## src/rtl/noc_pkg.sv

```systemverilog
`default_nettype none
// =============================================================================
// Module   : noc_pkg
// Purpose  : Shared defaults and the transmitter state type for the NoC output port.
// Revision : 1.0
// =============================================================================
package noc_pkg;

    localparam int c_DATA_W  = 16;
    localparam int c_DEPTH   = 4;
    localparam int c_CREDITS = 4;

    typedef enum logic [1:0] {
        IDLE  = 2'd0,
        SEND  = 2'd1,
        STALL = 2'd2
    } tx_state_t;

endpackage : noc_pkg
`default_nettype wire

```

## src/rtl/tx_fifo.sv

```systemverilog
`default_nettype none
// =============================================================================
// Module   : tx_fifo
// Purpose  : Power-of-two circular buffer with occupancy count; head is read combinationally.
// Revision : 1.0
// =============================================================================
module tx_fifo
    import noc_pkg::*;
#(
    parameter int DATA_W = c_DATA_W,
    parameter int DEPTH  = c_DEPTH
) (
    input  logic                       clk,
    input  logic                       rst,
    input  logic                       i_push,
    input  logic [DATA_W-1:0]          i_data,
    input  logic                       i_pop,
    output logic [DATA_W-1:0]          o_head,
    output logic [$clog2(DEPTH+1)-1:0] o_count
);

    localparam int c_PW = $clog2(DEPTH);
    localparam int c_CW = $clog2(DEPTH+1);

    logic [DATA_W-1:0] r_mem [DEPTH];
    logic [c_PW-1:0]   r_wptr;
    logic [c_PW-1:0]   r_rptr;
    logic [c_CW-1:0]   r_count;

    // Pointers wrap naturally because DEPTH is a power of two.
    always_ff @(posedge clk) begin
        if (!rst) begin
            r_wptr  <= '0;
            r_rptr  <= '0;
            r_count <= '0;
        end else begin
            if (i_push) r_wptr <= r_wptr + c_PW'(1);
            if (i_pop)  r_rptr <= r_rptr + c_PW'(1);
            case ({i_push, i_pop})
                2'b10:   r_count <= r_count + c_CW'(1);
                2'b01:   r_count <= r_count - c_CW'(1);
                default: r_count <= r_count;
            endcase
        end
    end

    always_ff @(posedge clk) begin
        if (rst && i_push) r_mem[r_wptr] <= i_data;
    end

    assign o_head  = r_mem[r_rptr];
    assign o_count = r_count;

endmodule : tx_fifo
`default_nettype wire

```

## src/rtl/output_tx.sv

```systemverilog
`default_nettype none
// =============================================================================
// Module   : output_tx
// Purpose  : Credit-based NoC output port: local FIFO, credit counter, send FSM, output register.
// Revision : 1.0
// =============================================================================
module output_tx
    import noc_pkg::*;
#(
    parameter int DATA_W  = c_DATA_W,
    parameter int DEPTH   = c_DEPTH,
    parameter int CREDITS = c_CREDITS
) (
    input  logic                         clk,
    input  logic                         rst,
    input  logic [DATA_W-1:0]            data_i,
    input  logic                         valid_i,
    output logic                         ready_o,
    input  logic                         credit_i,
    output logic                         valid_o,
    output logic [DATA_W-1:0]            data_o,
    output logic [$clog2(CREDITS+1)-1:0] credit_cnt_o,
    output logic                         err_o
);

    localparam int c_CW  = $clog2(DEPTH+1);
    localparam int c_CRW = $clog2(CREDITS+1);

    tx_state_t         r_state;
    tx_state_t         w_state_nxt;
    logic [c_CRW-1:0]  r_credits;
    logic [c_CRW-1:0]  w_credits_nxt;
    logic [c_CW-1:0]   w_count;
    logic [c_CW-1:0]   w_count_nxt;
    logic [DATA_W-1:0] w_head;
    logic              w_ready;
    logic              w_push;
    logic              w_send;
    logic              w_credit_ovf;
    logic              r_valid;
    logic [DATA_W-1:0] r_data;
    logic              r_err;

    assign w_ready      = rst && (w_count < c_CW'(DEPTH));
    assign w_push       = valid_i && w_ready;
    assign w_send       = (r_state == SEND);
    assign w_credit_ovf = credit_i && !w_send && (r_credits == c_CRW'(CREDITS));
    assign w_count_nxt  = w_count + c_CW'(w_push) - c_CW'(w_send);

    tx_fifo #(
        .DATA_W (DATA_W),
        .DEPTH  (DEPTH)
    ) u_fifo (
        .clk     (clk),
        .rst     (rst),
        .i_push  (w_push),
        .i_data  (data_i),
        .i_pop   (w_send),
        .o_head  (w_head),
        .o_count (w_count)
    );

    always_comb begin
        w_credits_nxt = r_credits;
        if (w_send && !credit_i)
            w_credits_nxt = r_credits - c_CRW'(1);
        else if (credit_i && !w_send && !w_credit_ovf)
            w_credits_nxt = r_credits + c_CRW'(1);
    end

    // Next state follows next-cycle occupancy and credits, so SEND always means "may pop now".
    always_comb begin
        w_state_nxt = r_state;
        case (r_state)
            IDLE: begin
                if (w_push)
                    w_state_nxt = (w_credits_nxt != '0) ? SEND : STALL;
            end
            SEND: begin
                if (w_count_nxt == '0)
                    w_state_nxt = IDLE;
                else if (w_credits_nxt == '0)
                    w_state_nxt = STALL;
            end
            STALL: begin
                if (w_count_nxt == '0)
                    w_state_nxt = IDLE;
                else if (w_credits_nxt != '0)
                    w_state_nxt = SEND;
            end
            default: w_state_nxt = IDLE;
        endcase
    end

    always_ff @(posedge clk) begin
        if (!rst) begin
            r_state   <= IDLE;
            r_credits <= c_CRW'(CREDITS);
        end else begin
            r_state   <= w_state_nxt;
            r_credits <= w_credits_nxt;
        end
    end

    always_ff @(posedge clk) begin
        if (!rst) begin
            r_valid <= 1'b0;
            r_data  <= '0;
            r_err   <= 1'b0;
        end else begin
            r_valid <= w_send;
            if (w_send) r_data <= w_head;
            if (w_credit_ovf) r_err <= 1'b1;
        end
    end

    assign ready_o      = w_ready;
    assign valid_o      = r_valid;
    assign data_o       = r_data;
    assign credit_cnt_o = r_credits;
    assign err_o        = r_err;

endmodule : output_tx
`default_nettype wire

```

## config.mk

```make
export PLATFORM = asap7
export DESIGN_NAME = output_tx
export DESIGN_NICKNAME = d
export VERILOG_FILES = /design/src/rtl/noc_pkg.sv /design/src/rtl/tx_fifo.sv /design/src/rtl/output_tx.sv
export SDC_FILE = /design/constraint.sdc
export NUM_CORES = 1
export LEC_CHECK = 0
export BUFFER_PORTS_ARGS = -buffer_cell BUFx2_ASAP7_75t_R
export CAP_MARGIN = 20
export CORE_UTILIZATION = 55
export CORNER = BC
export CTS_BUF_LIST = BUFx4_ASAP7_75t_R BUFx8_ASAP7_75t_R BUFx16f_ASAP7_75t_R
export CTS_CLUSTER_DIAMETER = 15
export DETAILED_ROUTE_END_ITERATION = 12
export PLACE_DENSITY_LB_ADDON = 0.15
export SYNTH_ARGS = -nofsm -noshare
export SYNTH_HDL_FRONTEND = slang
export SYNTH_SLANG_ARGS = --single-unit
```

## constraint.sdc

```tcl
# times in ps, capacitances in fF
create_clock -name clk -period 320 [get_ports clk]
set_clock_uncertainty 5 [all_clocks]
set_input_delay 48 -clock clk [delete_from_list [all_inputs] [get_ports clk]]
set_output_delay 48 -clock clk [all_outputs]
set_load 2 [all_outputs]
```

## asap7_excerpts/config.mk

```make
# Some lines of asap7/config.mk
# The design's config.mk overrides what is set with ?=.
export DONT_USE_CELLS          = *x1p*_ASAP7* *xp*_ASAP7*
export DONT_USE_CELLS          += SDF* ICG*
export IO_PLACER_H             ?= M4
export IO_PLACER_V             ?= M5
export MIN_ROUTING_LAYER       ?= M2
export MIN_CLK_ROUTING_LAYER   ?= M4
export MAX_ROUTING_LAYER       ?= M7
```

## asap7_excerpts/tech.lef

```lef
# Some lines of asap7/lef/asap7_tech_1x_201209.lef
LAYER M1
  TYPE ROUTING ;
  DIRECTION VERTICAL ;
  PITCH 0.036 ;
  WIDTH 0.018 ;
END M1
LAYER M2
  TYPE ROUTING ;
  DIRECTION HORIZONTAL ;
  WIDTH 0.018 ;
  PITCH 0.045 0.036 ;
END M2
LAYER M3
  TYPE ROUTING ;
  DIRECTION VERTICAL ;
  PITCH 0.036 ;
  WIDTH 0.018 ;
END M3
LAYER M4
  TYPE ROUTING ;
  DIRECTION HORIZONTAL ;
  PITCH 0.048 ;
  WIDTH 0.024 ;
END M4
LAYER M5
  TYPE ROUTING ;
  DIRECTION VERTICAL ;
  PITCH 0.048 ;
  WIDTH 0.024 ;
END M5
LAYER M6
  TYPE ROUTING ;
  DIRECTION HORIZONTAL ;
  PITCH 0.064 ;
  WIDTH 0.032 ;
END M6
LAYER M7
  TYPE ROUTING ;
  DIRECTION VERTICAL ;
  PITCH 0.064 ;
  WIDTH 0.032 ;
  TYPE ROUTING ;
  DIRECTION VERTICAL ;
END M7
# Some lines of asap7/lef/asap7sc7p5t_28_R_1x_220121a.lef
SITE asap7sc7p5t
  CLASS CORE ;
  SIZE 0.054 BY 0.270 ;
END asap7sc7p5t
```

## asap7_excerpts/setRC.tcl

```tcl
# Some lines of asap7/setRC.tcl
# kohm/um and fF/um, for estimates until the routed wires are extracted.
set_layer_rc -layer M2 -resistance 4.62311E-02 -capacitance 1.84542E-01
set_layer_rc -layer M3 -resistance 3.63251E-02 -capacitance 1.53955E-01
set_layer_rc -layer M4 -resistance 2.03083E-02 -capacitance 1.89434E-01
set_layer_rc -layer M5 -resistance 1.93005E-02 -capacitance 1.71593E-01
set_layer_rc -layer M6 -resistance 1.18619E-02 -capacitance 1.76146E-01
set_layer_rc -layer M7 -resistance 1.25311E-02 -capacitance 1.47030E-01
set_wire_rc -signal -resistance 3.23151E-02 -capacitance 1.73323E-01
set_wire_rc -clock -resistance 5.13971E-02 -capacitance 1.44549E-01
```

## asap7_excerpts/cells.lib

```liberty
/* Parts of the Liberty data used for synthesis and timing (excerpt, values as in the source). It
   holds, for a selection of cell families, the type with the most instances after synthesis. It
   also covers part of the worst setup path after layout. Delay tables are given for some arcs of
   that path, cut to the rows and columns near its slews and loads. Of an arc's conditions, only
   those that set its delay on the path are kept. The other tables are samples, cut to their first
   index points. All files have the units and conditions of the first. Other cells, attributes and
   tables are omitted. */
/* asap7/lib/NLDM/asap7sc7p5t_AO_RVT_FF_nldm_211120.lib.gz */
library (asap7sc7p5t_AO_RVT_FF_nldm_211120) {
  delay_model : table_lookup;
  capacitive_load_unit (1,ff);
  leakage_power_unit : "1pW";
  time_unit : "1ps";
  voltage_unit : "1V";
  nom_temperature : 0;
  nom_voltage : 0.77;
  operating_conditions (PVT_0P77V_0C) {
    process : 1;
    temperature : 0;
    voltage : 0.77;
  }
  cell (AO21x1_ASAP7_75t_R) {
    area : 0.08748;
    leakage_power () {
      value : 82.0151;
    }
    pin (Y) {
      direction : output;
      function : "(A1 * A2) + (B)";
    }
    pin (A1) {
      direction : input;
      capacitance : 0.620008;
    }
    pin (A2) {
      direction : input;
      capacitance : 0.634173;
    }
    pin (B) {
      direction : input;
      capacitance : 0.634463;
    }
  }
}
/* asap7/lib/NLDM/asap7sc7p5t_INVBUF_RVT_FF_nldm_220122.lib.gz */
library (asap7sc7p5t_INVBUF_RVT_FF_nldm_211120) {
  lu_table_template (delay_template_7x7_x1) {
    variable_1 : input_net_transition;
    variable_2 : total_output_net_capacitance;
  }
  cell (INVx1_ASAP7_75t_R) {
    area : 0.04374;
    leakage_power () {
      value : 32.6162;
    }
    pin (Y) {
      direction : output;
      function : "!A";
    }
    pin (A) {
      direction : input;
      capacitance : 0.683716;
    }
  }
  cell (INVx3_ASAP7_75t_R) {
    area : 0.0729;
    pin (Y) {
      direction : output;
      function : "!A";
      timing () {
        related_pin : "A";
        timing_sense : negative_unate;
        timing_type : combinational;
        cell_fall (delay_template_7x7_x1) {
          index_1 ("40, 80");
          index_2 ("5.76, 11.52");
          values ( \
            "14.8628, 21.7159", \
            "18.9832, 28.1473" \
          );
        }
      }
    }
    pin (A) {
      direction : input;
      capacitance : 1.95945;
    }
  }
}
/* asap7/lib/NLDM/asap7sc7p5t_OA_RVT_FF_nldm_211120.lib.gz */
library (asap7sc7p5t_OA_RVT_FF_nldm_211120) {
  lu_table_template (delay_template_7x7_x1) {
    variable_1 : input_net_transition;
    variable_2 : total_output_net_capacitance;
  }
  power_lut_template (power_template_7x7_x1) {
    variable_1 : input_transition_time;
    variable_2 : total_output_net_capacitance;
  }
  cell (OA211x2_ASAP7_75t_R) {
    area : 0.11664;
    leakage_power () {
      value : 109.87;
    }
    pin (Y) {
      direction : output;
      function : "(A1 * B * C) + (A2 * B * C)";
      internal_power () {
        related_pin : "C";
        when : "(!A1 * A2 * B)";
        rise_power (power_template_7x7_x1) {
          index_1 ("5, 10");
          index_2 ("1.44, 2.88, 5.76");
          values ( \
            "0.241871, 0.248194, 0.257926", \
            "0.239628, 0.245737, 0.255553" \
          );
        }
      }
    }
    pin (A1) {
      direction : input;
      capacitance : 0.541166;
    }
    pin (A2) {
      direction : input;
      capacitance : 0.570419;
    }
    pin (B) {
      direction : input;
      capacitance : 0.437017;
    }
    pin (C) {
      direction : input;
      capacitance : 0.447261;
    }
  }
  cell (OAI21x1_ASAP7_75t_R) {
    area : 0.11664;
    pin (Y) {
      direction : output;
      function : "(!A1 * !A2) + (!B)";
      timing () {
        related_pin : "B";
        timing_sense : negative_unate;
        timing_type : combinational;
        when : "(!A1 * A2)";
        cell_rise (delay_template_7x7_x1) {
          index_1 ("10, 20");
          index_2 ("0.72, 1.44");
          values ( \
            "5.77036, 7.0775", \
            "7.50921, 9.28714" \
          );
        }
      }
    }
    pin (A1) {
      direction : input;
      capacitance : 1.23921;
    }
    pin (A2) {
      direction : input;
      capacitance : 1.07892;
    }
    pin (B) {
      direction : input;
      capacitance : 1.37889;
    }
  }
}
/* asap7/lib/NLDM/asap7sc7p5t_SIMPLE_RVT_FF_nldm_211120.lib.gz */
library (asap7sc7p5t_SIMPLE_RVT_FF_nldm_250407) {
  lu_table_template (delay_template_7x7) {
    variable_1 : input_net_transition;
    variable_2 : total_output_net_capacitance;
  }
  cell (AND3x1_ASAP7_75t_R) {
    area : 0.08748;
    pin (Y) {
      direction : output;
      function : "(A * B * C)";
      timing () {
        related_pin : "B";
        timing_sense : positive_unate;
        timing_type : combinational;
        cell_fall (delay_template_7x7) {
          index_1 ("20, 40, 80");
          index_2 ("2.88, 5.76");
          values ( \
            "20.6945, 27.4595", \
            "24.4796, 31.3095", \
            "29.6995, 36.5348" \
          );
        }
      }
    }
    pin (A) {
      direction : input;
      capacitance : 0.653322;
    }
    pin (B) {
      direction : input;
      capacitance : 0.612447;
    }
    pin (C) {
      direction : input;
      capacitance : 0.645417;
    }
  }
  cell (FAx1_ASAP7_75t_R) {
    area : 0.20412;
    pin (CON) {
      direction : output;
      function : "(!A * !B) + (!A * !CI) + (!B * !CI)";
      timing () {
        related_pin : "CI";
        timing_sense : negative_unate;
        timing_type : combinational;
        when : "(A * !B)";
        cell_fall (delay_template_7x7) {
          index_1 ("10, 20");
          index_2 ("1.44, 2.88, 5.76");
          values ( \
            "15.5025, 21.48, 33.2613", \
            "18.5059, 24.4997, 36.3204" \
          );
        }
      }
    }
    pin (SN) {
      direction : output;
      function : "(A * B * !CI) + (A * !B * CI) + (!A * B * CI) + (!A * !B * !CI)";
    }
    pin (A) {
      direction : input;
      capacitance : 2.04328;
    }
    pin (B) {
      direction : input;
      capacitance : 2.24198;
    }
    pin (CI) {
      direction : input;
      capacitance : 1.65129;
    }
  }
  cell (OR5x1_ASAP7_75t_R) {
    area : 0.11664;
    pin (Y) {
      direction : output;
      function : "(A) + (B) + (C) + (D) + (E)";
      timing () {
        related_pin : "E";
        timing_sense : positive_unate;
        timing_type : combinational;
        cell_fall (delay_template_7x7) {
          index_1 ("20, 40");
          index_2 ("0.72, 1.44");
          values ( \
            "33.7983, 36.968", \
            "36.176, 39.3605" \
          );
        }
      }
    }
    pin (A) {
      direction : input;
      capacitance : 0.56734;
    }
    pin (B) {
      direction : input;
      capacitance : 0.522478;
    }
    pin (C) {
      direction : input;
      capacitance : 0.520474;
    }
    pin (D) {
      direction : input;
      capacitance : 0.52088;
    }
    pin (E) {
      direction : input;
      capacitance : 0.561649;
    }
  }
}
/* asap7/lib/NLDM/asap7sc7p5t_SEQ_RVT_FF_nldm_220123.lib */
library (asap7sc7p5t_SEQ_RVT_FF_nldm_220123) {
  lu_table_template (delay_template_7x7) {
    variable_1 : input_net_transition;
    variable_2 : total_output_net_capacitance;
  }
  power_lut_template (passive_power_template_7x1) {
    variable_1 : input_transition_time;
  }
  cell (DFFHQNx1_ASAP7_75t_R) {
    area : 0.2916;
    leakage_power () {
      value : 150.698;
    }
    pin (QN) {
      direction : output;
      function : "IQN";
      timing () {
        related_pin : "CLK";
        timing_sense : non_unate;
        timing_type : rising_edge;
        cell_rise (delay_template_7x7) {
          index_1 ("10, 20");
          index_2 ("5.76, 11.52");
          values ( \
            "53.2093, 69.1807", \
            "55.7888, 71.7458" \
          );
        }
      }
    }
    pin (CLK) {
      direction : input;
      capacitance : 0.52201;
      internal_power () {
        when : "(!D * !QN)";
        fall_power (passive_power_template_7x1) {
          index_1 ("5, 10");
          values ( \
            "0.729938, 0.724046" \
          );
        }
      }
    }
    pin (D) {
      direction : input;
      capacitance : 0.62135;
    }
    ff (IQN,IQNN) {
      clocked_on : "CLK";
      next_state : "!D";
    }
  }
}
```

== Word level (Yosys, flattened, before mapping) ==
Memories as Yosys holds them, arrays and structs flattened. A register that Yosys moved wholly into a read port is not among the register bits.
Index checks and enable logic that the tools add are counted.

* Bits in registers: 14
* Memory bits (writable): 64
* Bits of input ports: 20
* Output and inout bits: 22
* Memories: 1

{| class="wikitable"
|+ Memories
! name !! words !! width !! rd ports !! clocked after Yosys merged registers in !! write ports !! line !! source
|-
| u_fifo.r_mem || 4 || 16 || 1 || 1 || 1 || tx_fifo.sv:25 || <nowiki>logic [DATA_W-1:0] r_mem [DEPTH];</nowiki>
|}

* $add $sub $neg: 8
* Order comparisons: 1
* Equal/unequal tests: 8
* Mux-type cells: 12
* Reductions and logical operators: 17

{| class="wikitable"
|+ Operators by type and width
! operator !! count
|-
| 2-to-1 mux 2 bit || 6
|-
| logical AND 1 bit || 7
|-
| adder 3 x 1 -> 3 bit (second input constant) || 2
|-
| zero test 3 bit || 2
|-
| 2-to-1 mux 3 bit || 2
|-
| inequality test 3 bit (second input constant) || 2
|-
| one-hot mux 2 bit (3 select lines) || 1
|-
| one-hot mux 3 bit (2 select lines) || 1
|-
| subtractor 3 x 1 -> 3 bit (second input constant) || 2
|-
| adder 2 x 1 -> 2 bit (second input constant) || 2
|-
| equality test 2 x 1 -> 1 bit (second input constant) || 2
|-
| equality test 2 bit (second input constant) || 2
|-
| zero test 1 bit || 4
|-
| adder 3 x 1 -> 3 bit || 1
|-
| equality test 3 bit (second input constant) || 1
|-
| < comparator 3 bit (second input constant) || 1
|-
| AND reduction 3 bit || 1
|-
| nonzero test 3 bit || 1
|-
| subtractor 3 x 1 -> 3 bit || 1
|-
| zero test 2 bit || 1
|-
| 2-to-1 mux 1 bit || 2
|-
| inequality test 2 x 1 -> 1 bit (second input constant) || 1
|-
| nonzero test 2 bit || 1
|}

== Depth between registers and ports, before layout ==
* Depth in word-level cells: 12
* Depth in mapped cells: 10
* Depth with buffers taken out: 8

== Modules after synthesis ==
Synthesis repeated with hierarchy kept, for this count alone.

* Cells, all modules: 504
* Area, all modules: 63.715 µm²

{| class="wikitable"
|+ By module, submodules not included
! module !! instances !! cells each !! area each (µm²) !! seq. area each (µm²)
|-
| tx_fifo || 1 || 374 || 47.589 || 21.287
|-
| output_tx || 1 || 130 || 16.125 || 6.707
|}

== Least setup slack after synthesis ==
OpenSTA, ideal clock, no wires.

* Kind: register -> register
* Start: register r_state[0]
* End: register u_fifo.r_count[2] (netlist: u_fifo.o_count[2])
* Setup time: 15.1 ps
* Data arrival time: 193.8 ps
* Required time: 299.9 ps
* Slack: 106.1 ps
* Cell stages (with the launch flop): 10
* Buffers on the path: 2
* Period minus slack after synthesis: 213.9 ps
* Cells stage by stage: DFFHQNx1 BUFx4f INVx3 BUFx4f AND3x1 INVx1 FAx1 OR5x1 OAI21x1 OA21x2

* Word-level cells in the longest chain between the ends: 3

{| class="wikitable"
|+ RTL lines
! what !! line !! source
|-
| start: declaration || output_tx.sv:29 || <nowiki>tx_state_t r_state;</nowiki>
|-
| start signal: assignment || output_tx.sv:100 || <nowiki>r_state <= w_state_nxt;</nowiki>
|-
| equality test 2 x 1 -> 1 bit (*) || output_tx.sv:46 || <nowiki>assign w_send = (r_state == SEND);</nowiki>
|-
| equality test 2 x 1 -> 1 bit / equality test 2 bit (equally long branches) || tx_fifo.sv:39 || <nowiki>case ({i_push, i_pop})</nowiki>
|-
| one-hot mux 3 bit (2 select lines) / nonzero test 2 bit (equally long branches) || - ||
|-
| end signal: assignment || tx_fifo.sv:40 || <nowiki>2'b10: r_count <= r_count + c_CW'(1);</nowiki>
|-
| end signal: assignment || tx_fifo.sv:41 || <nowiki>2'b01: r_count <= r_count - c_CW'(1);</nowiki>
|-
| end signal: assignment || tx_fifo.sv:42 || <nowiki>default: r_count <= r_count;</nowiki>
|-
| end: declaration || tx_fifo.sv:28 || <nowiki>logic [c_CW-1:0] r_count;</nowiki>
|}

Every way passes the cells marked *; elsewhere a longest branch is shown, timed or not.
A chain may end at the register's enable or synchronous reset.

== Worst setup path in the final report ==
Ends and elaborated chain as after synthesis.

== The excerpt's cells in the synthesized netlist ==
{| class="wikitable"
|+ Instances and area
! cell !! count !! total area (µm²)
|-
| DFFHQNx1 || 94 || 27.410
|-
| AO21x1 || 69 || 6.036
|-
| INVx1 || 60 || 2.624
|-
| OA211x2 || 54 || 6.299
|-
| AND3x1 || 9 || 0.787
|-
| OAI21x1 || 5 || 0.583
|-
| FAx1 || 1 || 0.204
|-
| OR5x1 || 1 || 0.117
|-
| INVx3 || 1 || 0.073
|-
| types not in the excerpt (23) || 187 || 18.385
|-
| all cells || 481 || 62.519
|}

== Cell delays on the worst setup path of the routed design ==
Extracted parasitics: loads include the wires, and delays are computed at the effective capacitance, not at the whole load.

* Kind: register -> register
* Clock arrival at the launching flip-flop: 47.5 ps

{| class="wikitable"
|+ Arcs
! cell !! pins !! edge in and out !! input wire delay (ps) !! input transition (ps) !! fanout !! load (fF) !! arc delay (ps)
|-
| DFFHQNx1 || CLK to QN || rise to rise || 0.0 || 19.8 || 10 || 8.67 || 62.8
|-
| INVx3 || A to Y || rise to fall || 2.3 || 62.0 || 11 || 11.24 || 24.3
|-
| AND3x1 || B to Y || fall to fall || 0.9 || 33.5 || 5 || 4.81 || 27.7
|-
| INVx1 || A to Y || fall to rise || 0.2 || 27.3 || 1 || 1.71 || 13.9
|-
| FAx1 || CI to CON || rise to fall || 0.1 || 17.2 || 3 || 2.19 || 20.7
|-
| OR5x1 || E to Y || fall to fall || 0.2 || 35.7 || 1 || 1.39 || 38.6
|-
| OAI21x1 || B to Y || fall to rise || 0.1 || 15.7 || 1 || 0.71 || 6.7
|-
| OA21x2 || A2 to Y || rise to rise || 0.1 || 17.5 || 1 || 0.78 || 17.5
|}

* Data arrival time: 263.6 ps
* Required time: 357.5 ps
* Slack: 93.9 ps

==> out/metrics.cfg <==
[finish]
num-nets-final = 526
syn_to_final_growth_pct = 7.16
drive_above_1_share = 0.278
antenna_cells = 0
stdcell_count = 588
mostFrequentLayoutCell = DFFHQNx1
layout_common_cells = DFFHQNx1, AO21x1, INVx1
postLayoutCoreUtil = 0.601
n_fill_cell = 625
fin_area_um2 = 67.0

[global_route]
grt_max_degree = 33
grt_overflow = 0
grt_pass1_vias = 3627
grt_use_total = 0.0803
grt_pass1_wl_mm = 1.68

[setup_path]
reg2regPathDepth = 7
cp-end-kind = flop
critPathKind = flop to flop
worstReg2RegEnd = u_fifo.o_count[2]
cp_max_fo = 11
arrival_ps = 264
cp-start-kind = flop
timing.rr.start = r_state[0]
r2r_slack_ps = 94
required_ps = 358

[floorplan]
initial_core_util = 0.561
die_w_um = 12.7
coreArea_um2 = 111
ios = 42
die_height_um = 12.7
rows = 39
die_area_um2 = 160

[flow_run]
max_cap_violations = 0

[drt]
ant_nets = 0
routed_wl_mm = 1.05
via_per_inst = 6.87
wl_per_cell_um = 1.78
drt_iter0_drc = 112
drc = 0
via_count = 4038
drt_pass1_iterations = 4

[cts]
cts_setup_buffers = 0
htree_num_levels = 3
cts-resized-gates = 0
cts_tree = done
cts-root-buf = BUFx4
postCtsHoldBufs = 0
clk_latency_ps = 49
cts_buffer_depth = 2
cts.sinks = 94
cts_buffers = 9
clkTransAtPathRegs_ps = 22

[sta]
max_freq_ghz = 4.42
tightest_slew_ps = 106
rsz0062_at_grt = no
max_slew_margin = 0.670
fin_crit_sh = 0.707
setup_viol = 0
drv_slew = 0
min_period_ps = 226
hold_viol = 0
fin_tns_setup_ps = 0
setup_ws_ps = 93.9

[worst_hold_path]
hp-class = input pin to flop
min_delay_path_depth = 2
hold_path.startpoint = data_i[7]
holdPathEnd = u_fifo.r_mem[1][7]

[outcome]
status = finished, final reports clean

[placed_design]
placed_area_um2 = 65.1
io_buffers = 41
dpl.cell_count = 572
place_congestion = 0.524
place_hpwl_um = 706
dpl_worst_slack_ps = 83.8

[power]
cellLeakagePower_uw = 0.0413
ir_drop_mv = 7.80
powerDensity_nw_per_um2 = 19500

[synthesis]
avgSynthCellArea_um2 = 0.130
synth_cell_type_count = 32
synth_warnings = 1
ys_ff_latch = 94
syn_area_um2 = 62.5
ys_seq_area_frac = 0.438
netlist_instances = 481
syn_nets = 502

synthesized netlist by cell type, drive strengths merged:
cell type,instances,area share
AND5,1,0.0019
AO31,1,0.0037
BUF,32,0.050
DFFHQN,94,0.44
AND2,5,0.0079
OA21,9,0.015
NOR3,1,0.0026
NAND3,1,0.0026
AOI21,2,0.0037
OR3,21,0.029
AO221,1,0.0023
AND3,13,0.026
FA,1,0.0033
OA211,54,0.10
NOR2,50,0.070
OR4,2,0.0033
AOI211,1,0.0028
XNOR2,3,0.0077
INV,63,0.045
OR5,1,0.0019
OAI21,5,0.0093
NAND2,33,0.047
AND4,18,0.029
AO21,69,0.097
how the worst max path moves through the flow:
| stage | start | to | cells after the start |
|---|---|---|---|
| after floorplan | r_state[0] | u_fifo.o_count[2] | 9 |
| after global placement | rst | u_fifo.r_mem[0][7] | 6 |
| after detailed placement | rst | u_fifo.r_mem[2][12] | 6 |
| after CTS | r_state[0] | u_fifo.o_count[2] | 7 |
| after global routing | r_state[0] | u_fifo.o_count[2] | 7 |
| final | r_state[0] | u_fifo.o_count[2] | 7 |
logic make-up after synthesis:
| group | after synthesis | share of synthesized area |
|---|---|---|
| buffers and inverters | 95 | 0.0951 |
| AND/OR/NAND/NOR | 146 | 0.222 |
| XOR/XNOR | 3 | 0.00770 |
| adder cells (fa/ha/maj) | 1 | 0.00326 |
| AO/OA/AOI/OAI | 142 | 0.234 |
| flip-flops | 94 | 0.438 |
critical path, stage by stage, from the launching register on:
cell      delay [ps]
DFFHQNx1          63
INVx3             24
AND3x1            28
INVx1             14
FAx1              21
OR5x1             39
OAI21x1            7
OA21x2            17
power breakdown:
part | switching [µW] | internal [µW] | leakage [µW] | total (µW)
Combinational | 137 | 193 | 0.0251 | 329
Sequential | 81.8 | 614 | 0.0147 | 696
Clock | 148 | 135 | 0.00149 | 282
Total | 366 | 941 | 0.0413 | 1310
metal layers:
metal / vias up / track usage / wire length, µm
M5: 0 / 0.0274 / 29
M6: 0 / 0 / 0
M2: 2153 / 0.189 / 451
M4: 35 / 0.0221 / 66
M7: - / 0 / 0
M3: 171 / 0.155 / 502
M1: 1679 / - / -
state kept, by name (all words and copies together), names as in the netlist:
signal	cells
data_o	16
u_fifo.r_rptr	2
credit_cnt_o	3
err_o	1
valid_o	1
r_state	2
u_fifo.r_mem	64
u_fifo.r_wptr	2
u_fifo.o_count	3
final cells by class:
type | count | area, µm² | area share
multi-input cells | 292 | 29.2 | 0.435
flip-flops and latches | 94 | 27.4 | 0.409
repair buffers | 45 | 3.46 | 0.0516
inverters | 63 | 2.81 | 0.0420
well taps | 78 | 2.27 | 0.0339
clock buffers | 14 | 1.72 | 0.0257
clock inverters | 2 | 0.146 | 0.00218
metrics by stage:
stage               hold slack [ps]  total power [µW]
floorplan                      38.4              1000
global placement               39.4              1040
detailed placement             39.4              1040
CTS                            8.88              1310
global route                   7.54              1350
finish                         9.22              1310
(Power assumes the default switching activity.)
